### config.mk
export PLATFORM = asap7
export DESIGN_NAME = vec_mem_serializer
export DESIGN_NICKNAME = d
export VERILOG_FILES = /design/src/rtl/vec_pkg.sv /design/src/rtl/vec_elem_counter.sv /design/src/rtl/vec_mem_serializer.sv
export SDC_FILE = /design/constraint.sdc
export NUM_CORES = 1
export LEC_CHECK = 0
export ABC_AREA = 1
export BUFFER_PORTS_ARGS = -buffer_cell BUFx2_ASAP7_75t_R
export CAP_MARGIN = 10
export CORE_AREA = 1.5 1.5 15.9 16.1
export CORNER = BC
export CTS_CLUSTER_SIZE = 14
export DETAILED_ROUTE_END_ITERATION = 6
export DIE_AREA = 0 0 17.4 17.6
export PLACE_DENSITY = 0.9
export SETUP_SLACK_MARGIN = 15.0
export SLEW_MARGIN = 10
export SYNTH_ARGS = -nofsm -noshare
export SYNTH_HDL_FRONTEND = slang
export SYNTH_HIERARCHICAL = 1
export SYNTH_MINIMUM_KEEP_SIZE = 0
export SYNTH_SLANG_ARGS = --single-unit
### constraint.sdc
# times in ps, capacitances in fF
create_clock -name clk -period 453 [get_ports clk]
set_input_delay 67.95 -clock clk [delete_from_list [all_inputs] [get_ports clk]]
set_output_delay 67.95 -clock clk [all_outputs]
set_load 2 [all_outputs]
### src/rtl/vec_pkg.sv
// ---------------------------------------------------------------------------
// vec_pkg
// Shared constants, state encoding and element-select helper for the vector
// memory sequencing stages.
//   NUM_LANES : elements per vector
//   ELEM_W    : element / memory word width
//   VEC_W     : full vector width
//   IDX_W     : width of an element index
// ---------------------------------------------------------------------------
package vec_pkg;

   localparam int unsigned NUM_LANES = 4;
   localparam int unsigned ELEM_W    = 16;
   localparam int unsigned VEC_W     = NUM_LANES * ELEM_W;
   localparam int unsigned IDX_W     = $clog2(NUM_LANES);

   typedef enum logic [1:0] {
      IDLE,
      XFER,
      DRAIN,
      DONE
   } vms_state_t;

   // Element i of a packed vector: bits [ELEM_W*i + ELEM_W-1 : ELEM_W*i].
   function automatic logic [ELEM_W-1:0] elem(input logic [VEC_W-1:0] vec,
                                              input logic [IDX_W-1:0] i);
      return vec[ELEM_W*i +: ELEM_W];
   endfunction

endpackage

### src/rtl/vec_elem_counter.sv
// ---------------------------------------------------------------------------
// vec_elem_counter
// Element index counter shared by the vector sequencing stages.
//   clk    : system clock, rising edge
//   reset  : asynchronous, active-high reset
//   clr_i  : synchronous clear to 0 (wins over en_i)
//   en_i   : advance the index by one, wrapping after LANES-1
//   idx_o  : current element index
//   last_o : index is at LANES-1
// ---------------------------------------------------------------------------
module vec_elem_counter
   import vec_pkg::*;
#(
   parameter int unsigned LANES = NUM_LANES
) (
   input  logic                     clk,
   input  logic                     reset,
   input  logic                     clr_i,
   input  logic                     en_i,
   output logic [$clog2(LANES)-1:0] idx_o,
   output logic                     last_o
);

   localparam int unsigned W = $clog2(LANES);

   logic [W-1:0] cnt_q;
   logic [W-1:0] cnt_d;

   always_comb begin
      cnt_d = cnt_q;
      if (clr_i) begin
         cnt_d = '0;
      end else if (en_i) begin
         cnt_d = (cnt_q == W'(LANES - 1)) ? '0 : cnt_q + 1'b1;
      end
   end

   always_ff @(posedge clk or posedge reset) begin
      if (reset) begin
         cnt_q <= '0;
      end else begin
         cnt_q <= cnt_d;
      end
   end

   assign idx_o  = cnt_q;
   assign last_o = (cnt_q == W'(LANES - 1));

endmodule

### src/rtl/vec_mem_serializer.sv
// ---------------------------------------------------------------------------
// vec_mem_serializer
// Scatters a 4-lane vector result element-by-element into a word-addressed
// synchronous data memory (store), or gathers consecutive memory words into
// a vector for register write-back (load).
//   clk        : system clock, rising edge
//   reset      : asynchronous, active-high reset
//   start      : transfer request, accepted only when busy=0
//   is_load    : 1 = gather, 0 = scatter (sampled with start)
//   base_addr  : word address of element 0 (sampled with start)
//   wdata      : vector to store (sampled with start)
//   busy       : transfer in progress
//   done       : one-cycle completion pulse
//   rdata      : gathered vector, valid while done=1, held until next load
//   mem_addr   : memory word address
//   mem_we     : memory write enable
//   mem_wdata  : memory write data
//   mem_rdata  : memory read data, one cycle after its address
// ---------------------------------------------------------------------------
module vec_mem_serializer #(
   parameter int unsigned ADDR_W    = 16,
   parameter int unsigned ELEM_W    = 16,
   parameter int unsigned NUM_LANES = 4
) (
   input  logic                          clk,
   input  logic                          reset,
   input  logic                          start,
   input  logic                          is_load,
   input  logic [ADDR_W-1:0]             base_addr,
   input  logic [NUM_LANES*ELEM_W-1:0]   wdata,
   output logic                          busy,
   output logic                          done,
   output logic [NUM_LANES*ELEM_W-1:0]   rdata,
   output logic [ADDR_W-1:0]             mem_addr,
   output logic                          mem_we,
   output logic [ELEM_W-1:0]             mem_wdata,
   input  logic [ELEM_W-1:0]             mem_rdata
);

   import vec_pkg::*;

   localparam int unsigned VEC_BITS = NUM_LANES * ELEM_W;
   localparam int unsigned IDX_BITS = $clog2(NUM_LANES);

   vms_state_t            state_q, state_d;
   logic                  ld_q, ld_d;
   logic [ADDR_W-1:0]     base_q, base_d;
   logic [VEC_BITS-1:0]   wvec_q, wvec_d;
   logic [VEC_BITS-1:0]   rvec_q, rvec_d;

   logic [IDX_BITS-1:0]   idx;
   logic                  idx_last;
   logic                  accept;
   logic                  cnt_en;
   logic                  cap_en;
   logic [IDX_BITS-1:0]   cap_idx;

   vec_elem_counter #(
      .LANES (NUM_LANES)
   ) u_idx (
      .clk    (clk),
      .reset  (reset),
      .clr_i  (accept),
      .en_i   (cnt_en),
      .idx_o  (idx),
      .last_o (idx_last)
   );

   // Next state, memory interface and capture control.
   // Read data lags its address by one cycle, so while issuing element idx
   // the word for element idx-1 is on mem_rdata; DRAIN picks up the last one.
   always_comb begin
      state_d   = state_q;
      accept    = 1'b0;
      cnt_en    = 1'b0;
      cap_en    = 1'b0;
      cap_idx   = '0;
      busy      = 1'b0;
      done      = 1'b0;
      mem_addr  = '0;
      mem_we    = 1'b0;
      mem_wdata = '0;

      unique case (state_q)
         IDLE: begin
            if (start) begin
               accept  = 1'b1;
               state_d = XFER;
            end
         end
         XFER: begin
            busy      = 1'b1;
            cnt_en    = 1'b1;
            mem_addr  = base_q + ADDR_W'(idx);
            mem_we    = ~ld_q;
            mem_wdata = elem(wvec_q, idx);
            if (ld_q && (idx != '0)) begin
               cap_en  = 1'b1;
               cap_idx = idx - 1'b1;
            end
            if (idx_last) begin
               state_d = ld_q ? DRAIN : DONE;
            end
         end
         DRAIN: begin
            busy    = 1'b1;
            cap_en  = 1'b1;
            cap_idx = IDX_BITS'(NUM_LANES - 1);
            state_d = DONE;
         end
         DONE: begin
            done = 1'b1;
            if (start) begin
               accept  = 1'b1;
               state_d = XFER;
            end else begin
               state_d = IDLE;
            end
         end
         default: state_d = IDLE;
      endcase
   end

   always_ff @(posedge clk or posedge reset) begin
      if (reset) begin
         state_q <= IDLE;
      end else begin
         state_q <= state_d;
      end
   end

   // Request latches and lane-by-lane gather register.
   always_comb begin
      ld_d   = ld_q;
      base_d = base_q;
      wvec_d = wvec_q;
      rvec_d = rvec_q;
      if (accept) begin
         ld_d   = is_load;
         base_d = base_addr;
         wvec_d = wdata;
      end
      for (int unsigned i = 0; i < NUM_LANES; i++) begin
         if (cap_en && (cap_idx == IDX_BITS'(i))) begin
            rvec_d[i*ELEM_W +: ELEM_W] = mem_rdata;
         end
      end
   end

   always_ff @(posedge clk or posedge reset) begin
      if (reset) begin
         ld_q   <= 1'b0;
         base_q <= '0;
         wvec_q <= '0;
         rvec_q <= '0;
      end else begin
         ld_q   <= ld_d;
         base_q <= base_d;
         wvec_q <= wvec_d;
         rvec_q <= rvec_d;
      end
   end

   assign rdata = rvec_q;

endmodule

==> results of run 1 <==
==> registers in the layout (all words and copies together) (netlist names) <==
| name | count |
|---|---|
| base_q | 16 |
| state_q | 2 |
| ld_q | 1 |
| wvec_q | 64 |
| u_idx/idx_o | 2 |
| rdata | 64 |
==> routing by layer <==
metal	vias up	GRT usage, %
M3	605	18.8
M1	3005	-
M5	0	2.55
M2	4220	22.2
M7	-	0
M6	0	0
M4	92	4.19
==> layout by cell type (no fill, tap or decap), types with 4 or more instances in the layout <==
| master | synthesis | routed |
|---|---|---|
| INVx3 | 2 | 6 |
| AO22x1 | 16 | 16 |
| TIEHIx1 | 2 | 149 |
| OAI21x1 | 20 | 20 |
| NOR2x1 | 151 | 151 |
| AOI21x1 | 9 | 9 |
| INVx1 | 154 | 153 |
| BUFx10 | 0 | 16 |
| OA211x2 | 16 | 16 |
| NAND2x2 | 12 | 12 |
| BUFx3 | 10 | 9 |
| OA21x2 | 17 | 17 |
| INVx5 | 0 | 4 |
| INVx4 | 1 | 4 |
| DFFASRHQNx1 | 149 | 149 |
| AO21x1 | 134 | 134 |
| NAND2x1 | 43 | 43 |
| NAND3x1 | 11 | 11 |
| AND3x1 | 8 | 8 |
| BUFx2 | 27 | 198 |
==> stage by stage <==
stage          cells  area [um^2]  power (W)  hold slack, ps  setup WS, ps
2_1_floorplan    949          118    0.00213            51.3           110
3_3_place_gp    1221          133    0.00242            47.6           100
3_5_place_dp    1222          133    0.00245            47.6          93.1
4_1_cts         1254          139    0.00292            7.42          26.6
5_1_grt         1256          139    0.00301            5.00          14.8
6_report        1256          139    0.00290            9.32          36.4
==> synthesized netlist by cell type <==
library cell,count,area [um^2]
OA211x2,16,1.87
NAND3x1,11,1.76
DFFASRHQNx1,149,56.5
INVx4,1,0.0875
OR2x2,1,0.0875
AO21x1,134,11.7
XOR2x2,1,0.160
NAND2x2,12,1.75
AND2x2,3,0.262
BUFx4f,2,0.233
AND3x1,8,0.700
BUFx12f,1,0.262
INVx3,2,0.146
AND3x2,1,0.102
BUFx2,27,1.97
OAI21x1,20,2.33
BUFx6f,2,0.292
BUFx3,10,0.875
INVx1,154,6.74
AOI21x1,9,1.05
TIEHIx1,2,0.0875
FAx1,1,0.204
NOR2x1,151,13.2
NAND2x1,43,3.76
NOR2x2,3,0.437
AND2x4,1,0.146
AO22x1,16,2.10
OAI22x1,1,0.146
OA21x2,17,1.74
OR4x1,1,0.102
NOR3x1,2,0.321
==> what timing repair did <==
item,CTS,global route
setup buffers,0,2
hold endpoints to repair,0,0
endpoints found under the setup margin,0,1
==> cell families (layout without fill, tap and decap cells) <==
kind of cell,Yosys count,count (layout),synth area share [%]
other cells,2,149,0.0787
simple gates,237,237,20.4
flops,149,149,50.8
xor+xnor,1,1,0.144
buf+inv,199,400,9.54
fa+ha+maj,1,1,0.184
compound gates,213,213,18.9
==> layout make-up <==
type / count / area [um^2]
Inverter: 157 / 7.00
Clock buffer: 18 / 3.60
Fill cell: 1080 / 66.7
Multi-Input combinational cell: 452 / 44.0
Tap cell: 106 / 3.09
Timing Repair Buffer: 211 / 16.0
Tie cell: 149 / 6.52
Clock inverter: 14 / 2.23
Sequential cell: 149 / 56.5
==> how the worst min path moves through the flow <==
| stage | to | slack (ps) | cells past startpoint |
|---|---|---|---|
| after floorplan | wvec_q[0]$_DFFE_PP0P_ | 51 | 2 |
| after global placement | rdata[18]$_DFFE_PP0P_ | 48 | 2 |
| after detailed placement | rdata[17]$_DFFE_PP0P_ | 48 | 2 |
| after CTS | u_idx/idx_o[0]$_DFFE_PP0P_ | 7 | 2 |
| after global routing | u_idx/idx_o[0]$_DFFE_PP0P_ | 5 | 2 |
| final | u_idx/idx_o[0]$_DFFE_PP0P_ | 9 | 2 |
==> worst max-delay path: cells and delay by family (launching register included) <==
kind / cells / cell delay (ps)
buffers and inverters: 3 / 70
AOI/OAI and AO/OA: 1 / 9
and+or+nand+nor: 5 / 116
adders and majority gates: 1 / 33
DFF: 1 / 56
==> power breakdown <==
group | switching, W | internal (W)
sequential | 0.000177 | 0.000860
combinational | 0.000755 | 0.000643
clock | 0.000223 | 0.000246
total | 0.00116 | 0.00175
==> flow_metrics.tcl, run 1 <==
set metrics [dict create \
    start_util_pct 54.1 \
    routed.top_layer "M5" \
    ios 199 \
    power_density_nw_per_um2 20900 \
    crit_chain "INVx4 > INVx1 > OR2x2 > FAx1 > NAND3x1 > NOR2x1 > NAND2x1 > NAND2x1 > AOI21x1 > BUFx2" \
    cp-end-kind "primary output" \
    setup_viol 0 \
    area_delta_synth_final_pct 25.0 \
    tritoncts "done" \
    final-max-slew-violation-count 0 \
    startpoint "u_idx/idx_o[0]$_DFFE_PP0P_" \
    crit_path_max_incr_delay_ps 56 \
    irDropWorstVdd_uv 6140 \
    r2r_cells 6 \
    nets 1238 \
    n_antenna_cell 0 \
    wire_per_inst_um 1.94 \
    gp_congestion 0.556 \
    cts_resized 0 \
    crit_fanout 36 \
    synth.yosys.seq_area_share_pct 50.8 \
    vias 7922 \
    ctsHoldBuffers 0 \
    yosys_warnings 33 \
    grt_usage_pct 9.71 \
    skew_ps 3.66 \
    hold_path.class "in -> async" \
    drc_errors 0 \
    grt_pass1_vias 7373 \
    core_area_um2 206 \
    netlist_area_um2 111 \
    fp.dieH_um 17.6 \
    max_freq_mhz 2400 \
    setup_tns_ps 0 \
    slowest_stage "DFFASRHQNx1" \
    cts_max_level 4 \
    wirelength_m2_um 847 \
    clkTransAtPathRegs_ps 12 \
    insertion_delay_ps 62 \
    cts_root_buf "BUFx4" \
    rsz0062_at_grt "true" \
    crit_arrival_ps 349 \
    synthCells 802 \
    cts_buffers 17 \
    grt_pass1_wl_mm 3.79 \
    wl_m3_mm 1.14 \
    vias_per_cell 6.31 \
    maxCapViolations 0 \
    dr.pass1.iters 4 \
    grt_overflow_total 0 \
    syn_avg_cell_area_um2 0.139 \
    finalCriticalPeriod_ps 417 \
    timing.rr.start "state_q[0]$_DFFE_PP0P_" \
    routed_wl_mm 2.44 \
    worstSetupPathType "reg -> out" \
    slew_headroom_pct 59.3 \
    drive_gt1_share_pct 26.3 \
    utilization_pct 67.6 \
    ys_seq_elements 149 \
    cpMostUsedCell "NAND2x1" \
    dieArea_um2 306 \
    min_period_over_period_pct 92.0 \
    crit_path_start_kind "register" \
    wl_m4_um 359 \
    synth_cell_types 31 \
    critical_path_required_ps 385 \
    cts_sinks 149 \
    worst_pin_slew_ps 130 \
    r2r_slack_ps 140 \
    hpwl_mm 1.89 \
    dieWidth_um 17.4 \
    run_status "complete, no violations" \
    antenna_left 0 \
    cts_buffer_depth 2 \
    io_buffers 198 \
    r2r_end "rdata[13]$_DFFE_PP0P_" \
    p_leak_nw 60.3 \
    hold_violations 0 \
    drt-initial-drc-count 233 \
    rows 53 \
    grt_max_degree 54 \
    crit_path_end "mem_addr[14]" \
]
(Power assumes the default switching activity.)
==> run 2, diff against run 1 <==
--- a/config.mk
+++ b/config.mk
@@ -9,9 +9,9 @@
 export BUFFER_PORTS_ARGS = -buffer_cell BUFx2_ASAP7_75t_R
 export CAP_MARGIN = 10
-export CORE_AREA = 1.5 1.5 15.9 16.1
+export CORE_AREA = 1.5 1.5 15.6 15.8
 export CORNER = BC
 export CTS_CLUSTER_SIZE = 14
 export DETAILED_ROUTE_END_ITERATION = 6
-export DIE_AREA = 0 0 17.4 17.6
+export DIE_AREA = 0 0 17.1 17.3
 export PLACE_DENSITY = 0.9
 export SETUP_SLACK_MARGIN = 15.0
@@ -19,5 +19,3 @@
 export SYNTH_ARGS = -nofsm -noshare
 export SYNTH_HDL_FRONTEND = slang
-export SYNTH_HIERARCHICAL = 1
-export SYNTH_MINIMUM_KEEP_SIZE = 0
 export SYNTH_SLANG_ARGS = --single-unit
==> constraint.sdc (replaced) <==
# times in ps, capacitances in fF
create_clock -name clk -period 453 [get_ports clk]
set_input_delay 90.6 -clock clk [delete_from_list [all_inputs] [get_ports clk]]
set_output_delay 90.6 -clock clk [all_outputs]
set_load 2 [all_outputs]
==> run 2 against run 1 <==
Compared with the run above: setup slack better by 6.0 ps; combinational power is 5% lower; wire length is 0.98% lower; register-to-register slack worse by 18 ps; critical endpoint is now mem_addr[8]; largest power group unchanged; highest routed layer unchanged.
==> flow_metrics.tcl, run 2 <==
set metrics [dict create \
    timing.rr.start "u_idx.idx_o[0]$_DFFE_PP0P_" \
    ys_seq_elements 149 \
    final_cell_mix "BUFx2 (198), AO21x1 (173), NOR2x1 (165)" \
    power_density_nw_per_um2 21100 \
    min_period_over_period_pct 90.6 \
    p_comb_share_pct 46.7 \
    drive_gt1_share_pct 26.9 \
    yosysMostFrequentCell "AO21x1" \
    cts_root_buf "BUFx4" \
    grt_overflow_total 0 \
    setup_tns_ps 0 \
    routed_wl_mm 2.42 \
    insertion_delay_ps 61 \
    p_leak_nw 56.8 \
    drt-initial-drc-count 251 \
    cts_buffer_depth 2 \
    r2r_cells 6 \
    skew_ps 3.40 \
    seq_power_share_pct 36.3 \
    cts_max_level 4 \
    worstSetupPathType "reg -> out" \
    max_freq_mhz 2440 \
    gp_congestion 0.561 \
    start_util_pct 54.5 \
    grt_max_degree 81 \
    utilization_pct 68.2 \
    vias_per_cell 6.53 \
    cts_resized 0 \
    synth_area_leader_cell "DFFASRHQNx1" \
    maxCapViolations 0 \
    fp.dieH_um 17.3 \
    hold_path.class "in -> reg" \
    hold_violations 0 \
    rows 52 \
    synthCells 742 \
    area_delta_synth_final_pct 25.3 \
    yosys_warnings 1 \
    syn_avg_cell_area_um2 0.145 \
    core_area_um2 197 \
    wire_per_inst_um 2.03 \
    cts_buffers 17 \
    grt_pass1_vias 7205 \
    place_inst 1160 \
    rsz0062_at_grt "false" \
    drc_errors 0 \
    clkTransAtPathRegs_ps 14 \
    crit_path_start_kind "register" \
    hold_end "base_q[9]$_DFFE_PP0P_" \
    grt_usage_pct 9.89 \
    critical_path_required_ps 362 \
    ctsHoldBuffers 0 \
    dieArea_um2 296 \
    slew_headroom_pct 30.8 \
    antenna_left 0 \
    netlist_area_um2 107 \
    clkPwrFrac_pct 17.0 \
    switching_share_pct 38.4 \
    cp-end-kind "primary output" \
    irDropWorstVdd_uv 5550 \
    min-delay-start "base_addr[9]" \
    n_antenna_cell 0 \
    ios 199 \
    finalCriticalPeriod_ps 411 \
    r2r_end "rdata[19]$_DFFE_PP0P_" \
    nets 1177 \
    setup_viol 0 \
    io_buffers 198 \
    crit_fanout 9 \
    r2r_slack_ps 122 \
    synthTopCellsByArea "DFFASRHQNx1 (53%), AO21x1 (14%), NOR2x1 (13%)" \
    run_status "complete, no violations" \
    post-cts-setup-buffer-count 0 \
    synth_cell_types 30 \
    p_sw_w 0.00109 \
    synth_ff_type "DFFASRHQNx1" \
    vias 7782 \
    grt_pass1_wl_mm 3.79 \
    stdcell_count 1192 \
    cts_sinks 149 \
    synthTopCellsByCount "AO21x1 (173), NOR2x1 (165), DFFASRHQNx1 (149)" \
    hpwl_mm 1.84 \
    p_total_w 0.00284 \
    final-max-slew-violation-count 0 \
    cellInternalPower_w 0.00175 \
    final_common_cell "BUFx2" \
    synthArstFlopShare_pct 100 \
    holdWs_ps 39.6 \
    synth_top_area_share_pct 52.6 \
    crit_arrival_ps 320 \
    whs_path_depth 2 \
    dr.pass1.iters 4 \
    dieWidth_um 17.1 \
    worst_pin_slew_ps 222 \
    synth.yosys.seq_area_share_pct 52.6 \
    tritoncts "done" \
]
## run 2: changes by cell type after synthesis, sizes merged, moves of 2 or more
cell / delta
OA22: +16
OA21: -15
NOR2: +13
AOI21: +15
AND2: -2
BUF: -3
OAI21: -15
OA211: -15
NAND2: -35
AO22: -16
AO21: +49
INV: -49
## run 2: critical path: stages (launching register included)
cell and delay (ps):
DFFASRHQNx1 60, OR2x2 25, FAx1 24, NAND3x1 43, NOR2x1 38, NAND2x1 22, AOI21x1 9, AND2x2 19
BUFx2 15
## run 2: area by class of cell
cell class,instances,area [um^2]
Inverter,108,5.07
Fill cell,969,62.6
Clock buffer,20,4.07
Sequential cell,149,56.5
Tap cell,104,3.03
Clock inverter,11,1.49
Tie cell,149,6.52
Timing Repair Buffer,206,15.7
Multi-Input combinational cell,445,42.2
## run 2: worst max path at each step
stage	start	to	slack, ps	cells after the start
after global routing	u_idx.idx_o[0]$_DFFE_PP0P_	mem_wdata[13]	32	7
after floorplan	reset	base_q[0]$_DFFE_PP0P_	83	1
final	u_idx.idx_o[0]$_DFFE_PP0P_	mem_addr[8]	42	8
after CTS	u_idx.idx_o[0]$_DFFE_PP0P_	mem_wdata[13]	28	7
after detailed placement	u_idx.idx_o[0]$_DFFE_PP0P_	mem_wdata[13]	94	7
after global placement	u_idx.idx_o[0]$_DFFE_PP0P_	mem_wdata[13]	102	7
## run 2: layer usage
layer	GRT usage [%]	wire length, um
M5	3.75	142
M4	4.36	306
M2	21.3	799
M7	0	0
M6	0	0
M3	19.4	1170
## run 2: logic make-up after synthesis
logic type | synth area share (%)
compound gates | 20.8
simple gates | 18.3
flops | 52.6
buf+inv | 8.04
fa+ha+maj | 0.190
other cells | 0.0407
## run 2: per-stage QoR
step	cell area, um^2	worst slack, ps
global placement	129	102
floorplan	114	83.4
global route	135	31.5
CTS	134	28.0
detailed placement	129	94.5
finish	135	42.4
## run 2: power groups by stage
stage / registers, W / logic, W / clock network, W
floorplan: 0.00102 / 0.00102 / 0
global placement: 0.00104 / 0.00131 / 0
detailed placement: 0.00104 / 0.00132 / 0
CTS: 0.00103 / 0.00133 / 0.000486
global route: 0.00104 / 0.00139 / 0.000501
finish: 0.00103 / 0.00133 / 0.000484
==> run 3, diff against run 2 <==
Settings changed: MAX_ROUTING_LAYER set to M5.
==> run 3 against run 2 <==
Compared with the run above: the flow now finishes with violations (slew limit); clock skew up 1.0 ps; wire length is 0.95% lower; final area decreased by 0.13%; critical path depth stayed put; setup slack improved by 4.4 ps; core utilization decreased by 0.089 points; die area unchanged; critical path type unchanged; largest cell class unchanged; highest routed layer unchanged.
==> flow_metrics.tcl, run 3 (same netlist as run 2, synthesis figures left out) <==
set metrics [dict create \
    setup_viol 0 \
    finalInstanceArea_um2 134 \
    setup_tns_ps 0 \
    cts_root_buf "BUFx4" \
    tritoncts "done" \
    post-cts-setup-buffer-count 0 \
    vias_per_cell 6.50 \
    cp-end-kind "primary output" \
    grt_overflow_total 0 \
    cts_buffer_depth 2 \
    insertion_delay_ps 63 \
    hpwl_mm 1.83 \
    min_period_over_period_pct 89.7 \
    ios 199 \
    wire_per_inst_um 2.01 \
    grt_usage_pct 12.7 \
    utilization_pct 68.1 \
    cts_max_level 4 \
    antenna_left 0 \
    p_leak_nw 56.5 \
    maxCapViolations 0 \
    clkTransAtPathRegs_ps 14 \
    dieArea_um2 296 \
    rows 52 \
    drive_gt1_share_pct 26.8 \
    grt_pass1_vias 7183 \
    ctsHoldBuffers 0 \
    switching_share_pct 38.1 \
    violations "slew limit" \
    core_area_um2 197 \
    cellInternalPower_w 0.00177 \
    p_comb_share_pct 47.2 \
    rsz0062_at_grt "false" \
    skew_ps 4.43 \
    irDropWorstVdd_uv 5760 \
    grt_pass1_wl_mm 3.72 \
    fillers 992 \
    seq_power_share_pct 36.1 \
    drc_errors 0 \
    worst_pin_slew_ps 383 \
    dr.pass1.iters 4 \
    final-max-slew-violation-count 63 \
    grt_max_degree 163 \
    run_status "finished, violations left" \
    hold_violations 0 \
    gp_congestion 0.596 \
    routed_wl_mm 2.40 \
    final_cell_mix "BUFx2 (199), AO21x1 (173), NOR2x1 (165)" \
    slew_headroom_pct -19.8 \
    pre_cts_ws_ps 95.3 \
    dieWidth_um 17.1 \
    power_density_nw_per_um2 21300 \
    drt-initial-drc-count 273 \
    place_inst 1158 \
    final_common_cell "BUFx2" \
    crit_arrival_ps 316 \
    crit_fanout 9 \
    nets 1174 \
    finalCriticalPeriod_ps 406 \
    worstSetupPathType "reg -> out" \
    cts_sinks 149 \
    n_antenna_cell 0 \
    cts_buffers 17 \
    clkPwrFrac_pct 16.7 \
    max_freq_mhz 2460 \
    io_buffers 198 \
    crit_path_start_kind "register" \
    worst_slack_ps 46.8 \
    vias 7732 \
    placed_area_um2 129 \
    hold_path.class "in -> reg" \
    area_delta_synth_final_pct 25.1 \
    fp.dieH_um 17.3 \
    stdcell_count 1190 \
    start_util_pct 54.5 \
    critical_path_required_ps 362 \
    p_sw_w 0.00109 \
]
run 3: cell count changes in the layout (fill, tap and decap cells not counted), sizes merged:
cell,previous run,this run
BUF,226,224
run 3: stage by stage:
| step | total power, W | hold WS, ps |
|---|---|---|
| 3_3_place_gp | 0.00235 | 47.6 |
| 3_5_place_dp | 0.00237 | 47.6 |
| 4_1_cts | 0.00284 | 37.6 |
| 5_1_grt | 0.00294 | 36.2 |
| 6_report | 0.00286 | 38.1 |
| 2_1_floorplan | 0.00204 | 50.6 |
run 3: worst max-delay path, stage by stage (launching register included):
cell and delay (ps):
DFFASRHQNx1 60, OR2x2 25, FAx1 23, NAND3x1 42, NOR2x1 38, NAND2x1 21
AOI21x1 8, AND2x2 18, BUFx2 15
run 3: final timing paths:
path,cells after the start,start,slack (ps),to
max reg2reg,7,state_q[1]$_DFFE_PP0P_,80,wvec_q[15]$_DFFE_PP0P_
max in group asynchronous,3,reset,313,wvec_q[30]$_DFFE_PP0P_
max,8,u_idx.idx_o[0]$_DFFE_PP0P_,47,mem_addr[8]
min in group asynchronous,2,reset,42,wvec_q[43]$_DFFE_PP0P_
min reg2reg,2,rdata[23]$_DFFE_PP0P_,48,rdata[23]$_DFFE_PP0P_
min,2,wdata[33],38,wvec_q[33]$_DFFE_PP0P_
run 3: repair_timing:
item | CTS | global route
resized for setup | 0 | 1
hold endpoints to repair | 0 | 0
endpoints found under the setup margin | 0 | 16
run 3: layout make-up:
| class | count | area [um^2] | area share, % |
|---|---|---|---|
| clock inverter | 11 | 1.50 | 1.12 |
| clock buffer | 21 | 4.02 | 3.00 |
| tap | 104 | 3.03 | 2.26 |
| timing repair buffer | 203 | 15.5 | 11.5 |
| multi-input combinational | 445 | 42.2 | 31.4 |
| tie | 149 | 6.52 | 4.85 |
| sequential | 149 | 56.5 | 42.0 |
| inverter | 108 | 5.07 | 3.78 |
run 3: power by group through the flow:
stage / Sequential (W) / Clock [W] / Combinational [W]
6_report: 0.00103 / 0.000477 / 0.00135
3_3_place_gp: 0.00104 / 0 / 0.00131
2_1_floorplan: 0.00102 / 0 / 0.00102
4_1_cts: 0.00103 / 0.000480 / 0.00133
5_1_grt: 0.00104 / 0.000494 / 0.00140
3_5_place_dp: 0.00104 / 0 / 0.00133
run 3: per-layer routing:
metal	vias to the layer above	global-route usage (%)	routed length [um]
M7	-	-	0
M6	0	-	0
M4	137	3.75	274
M2	4135	21.0	823
M3	586	19.6	1160
M5	0	3.63	135
M1	2874	-	-
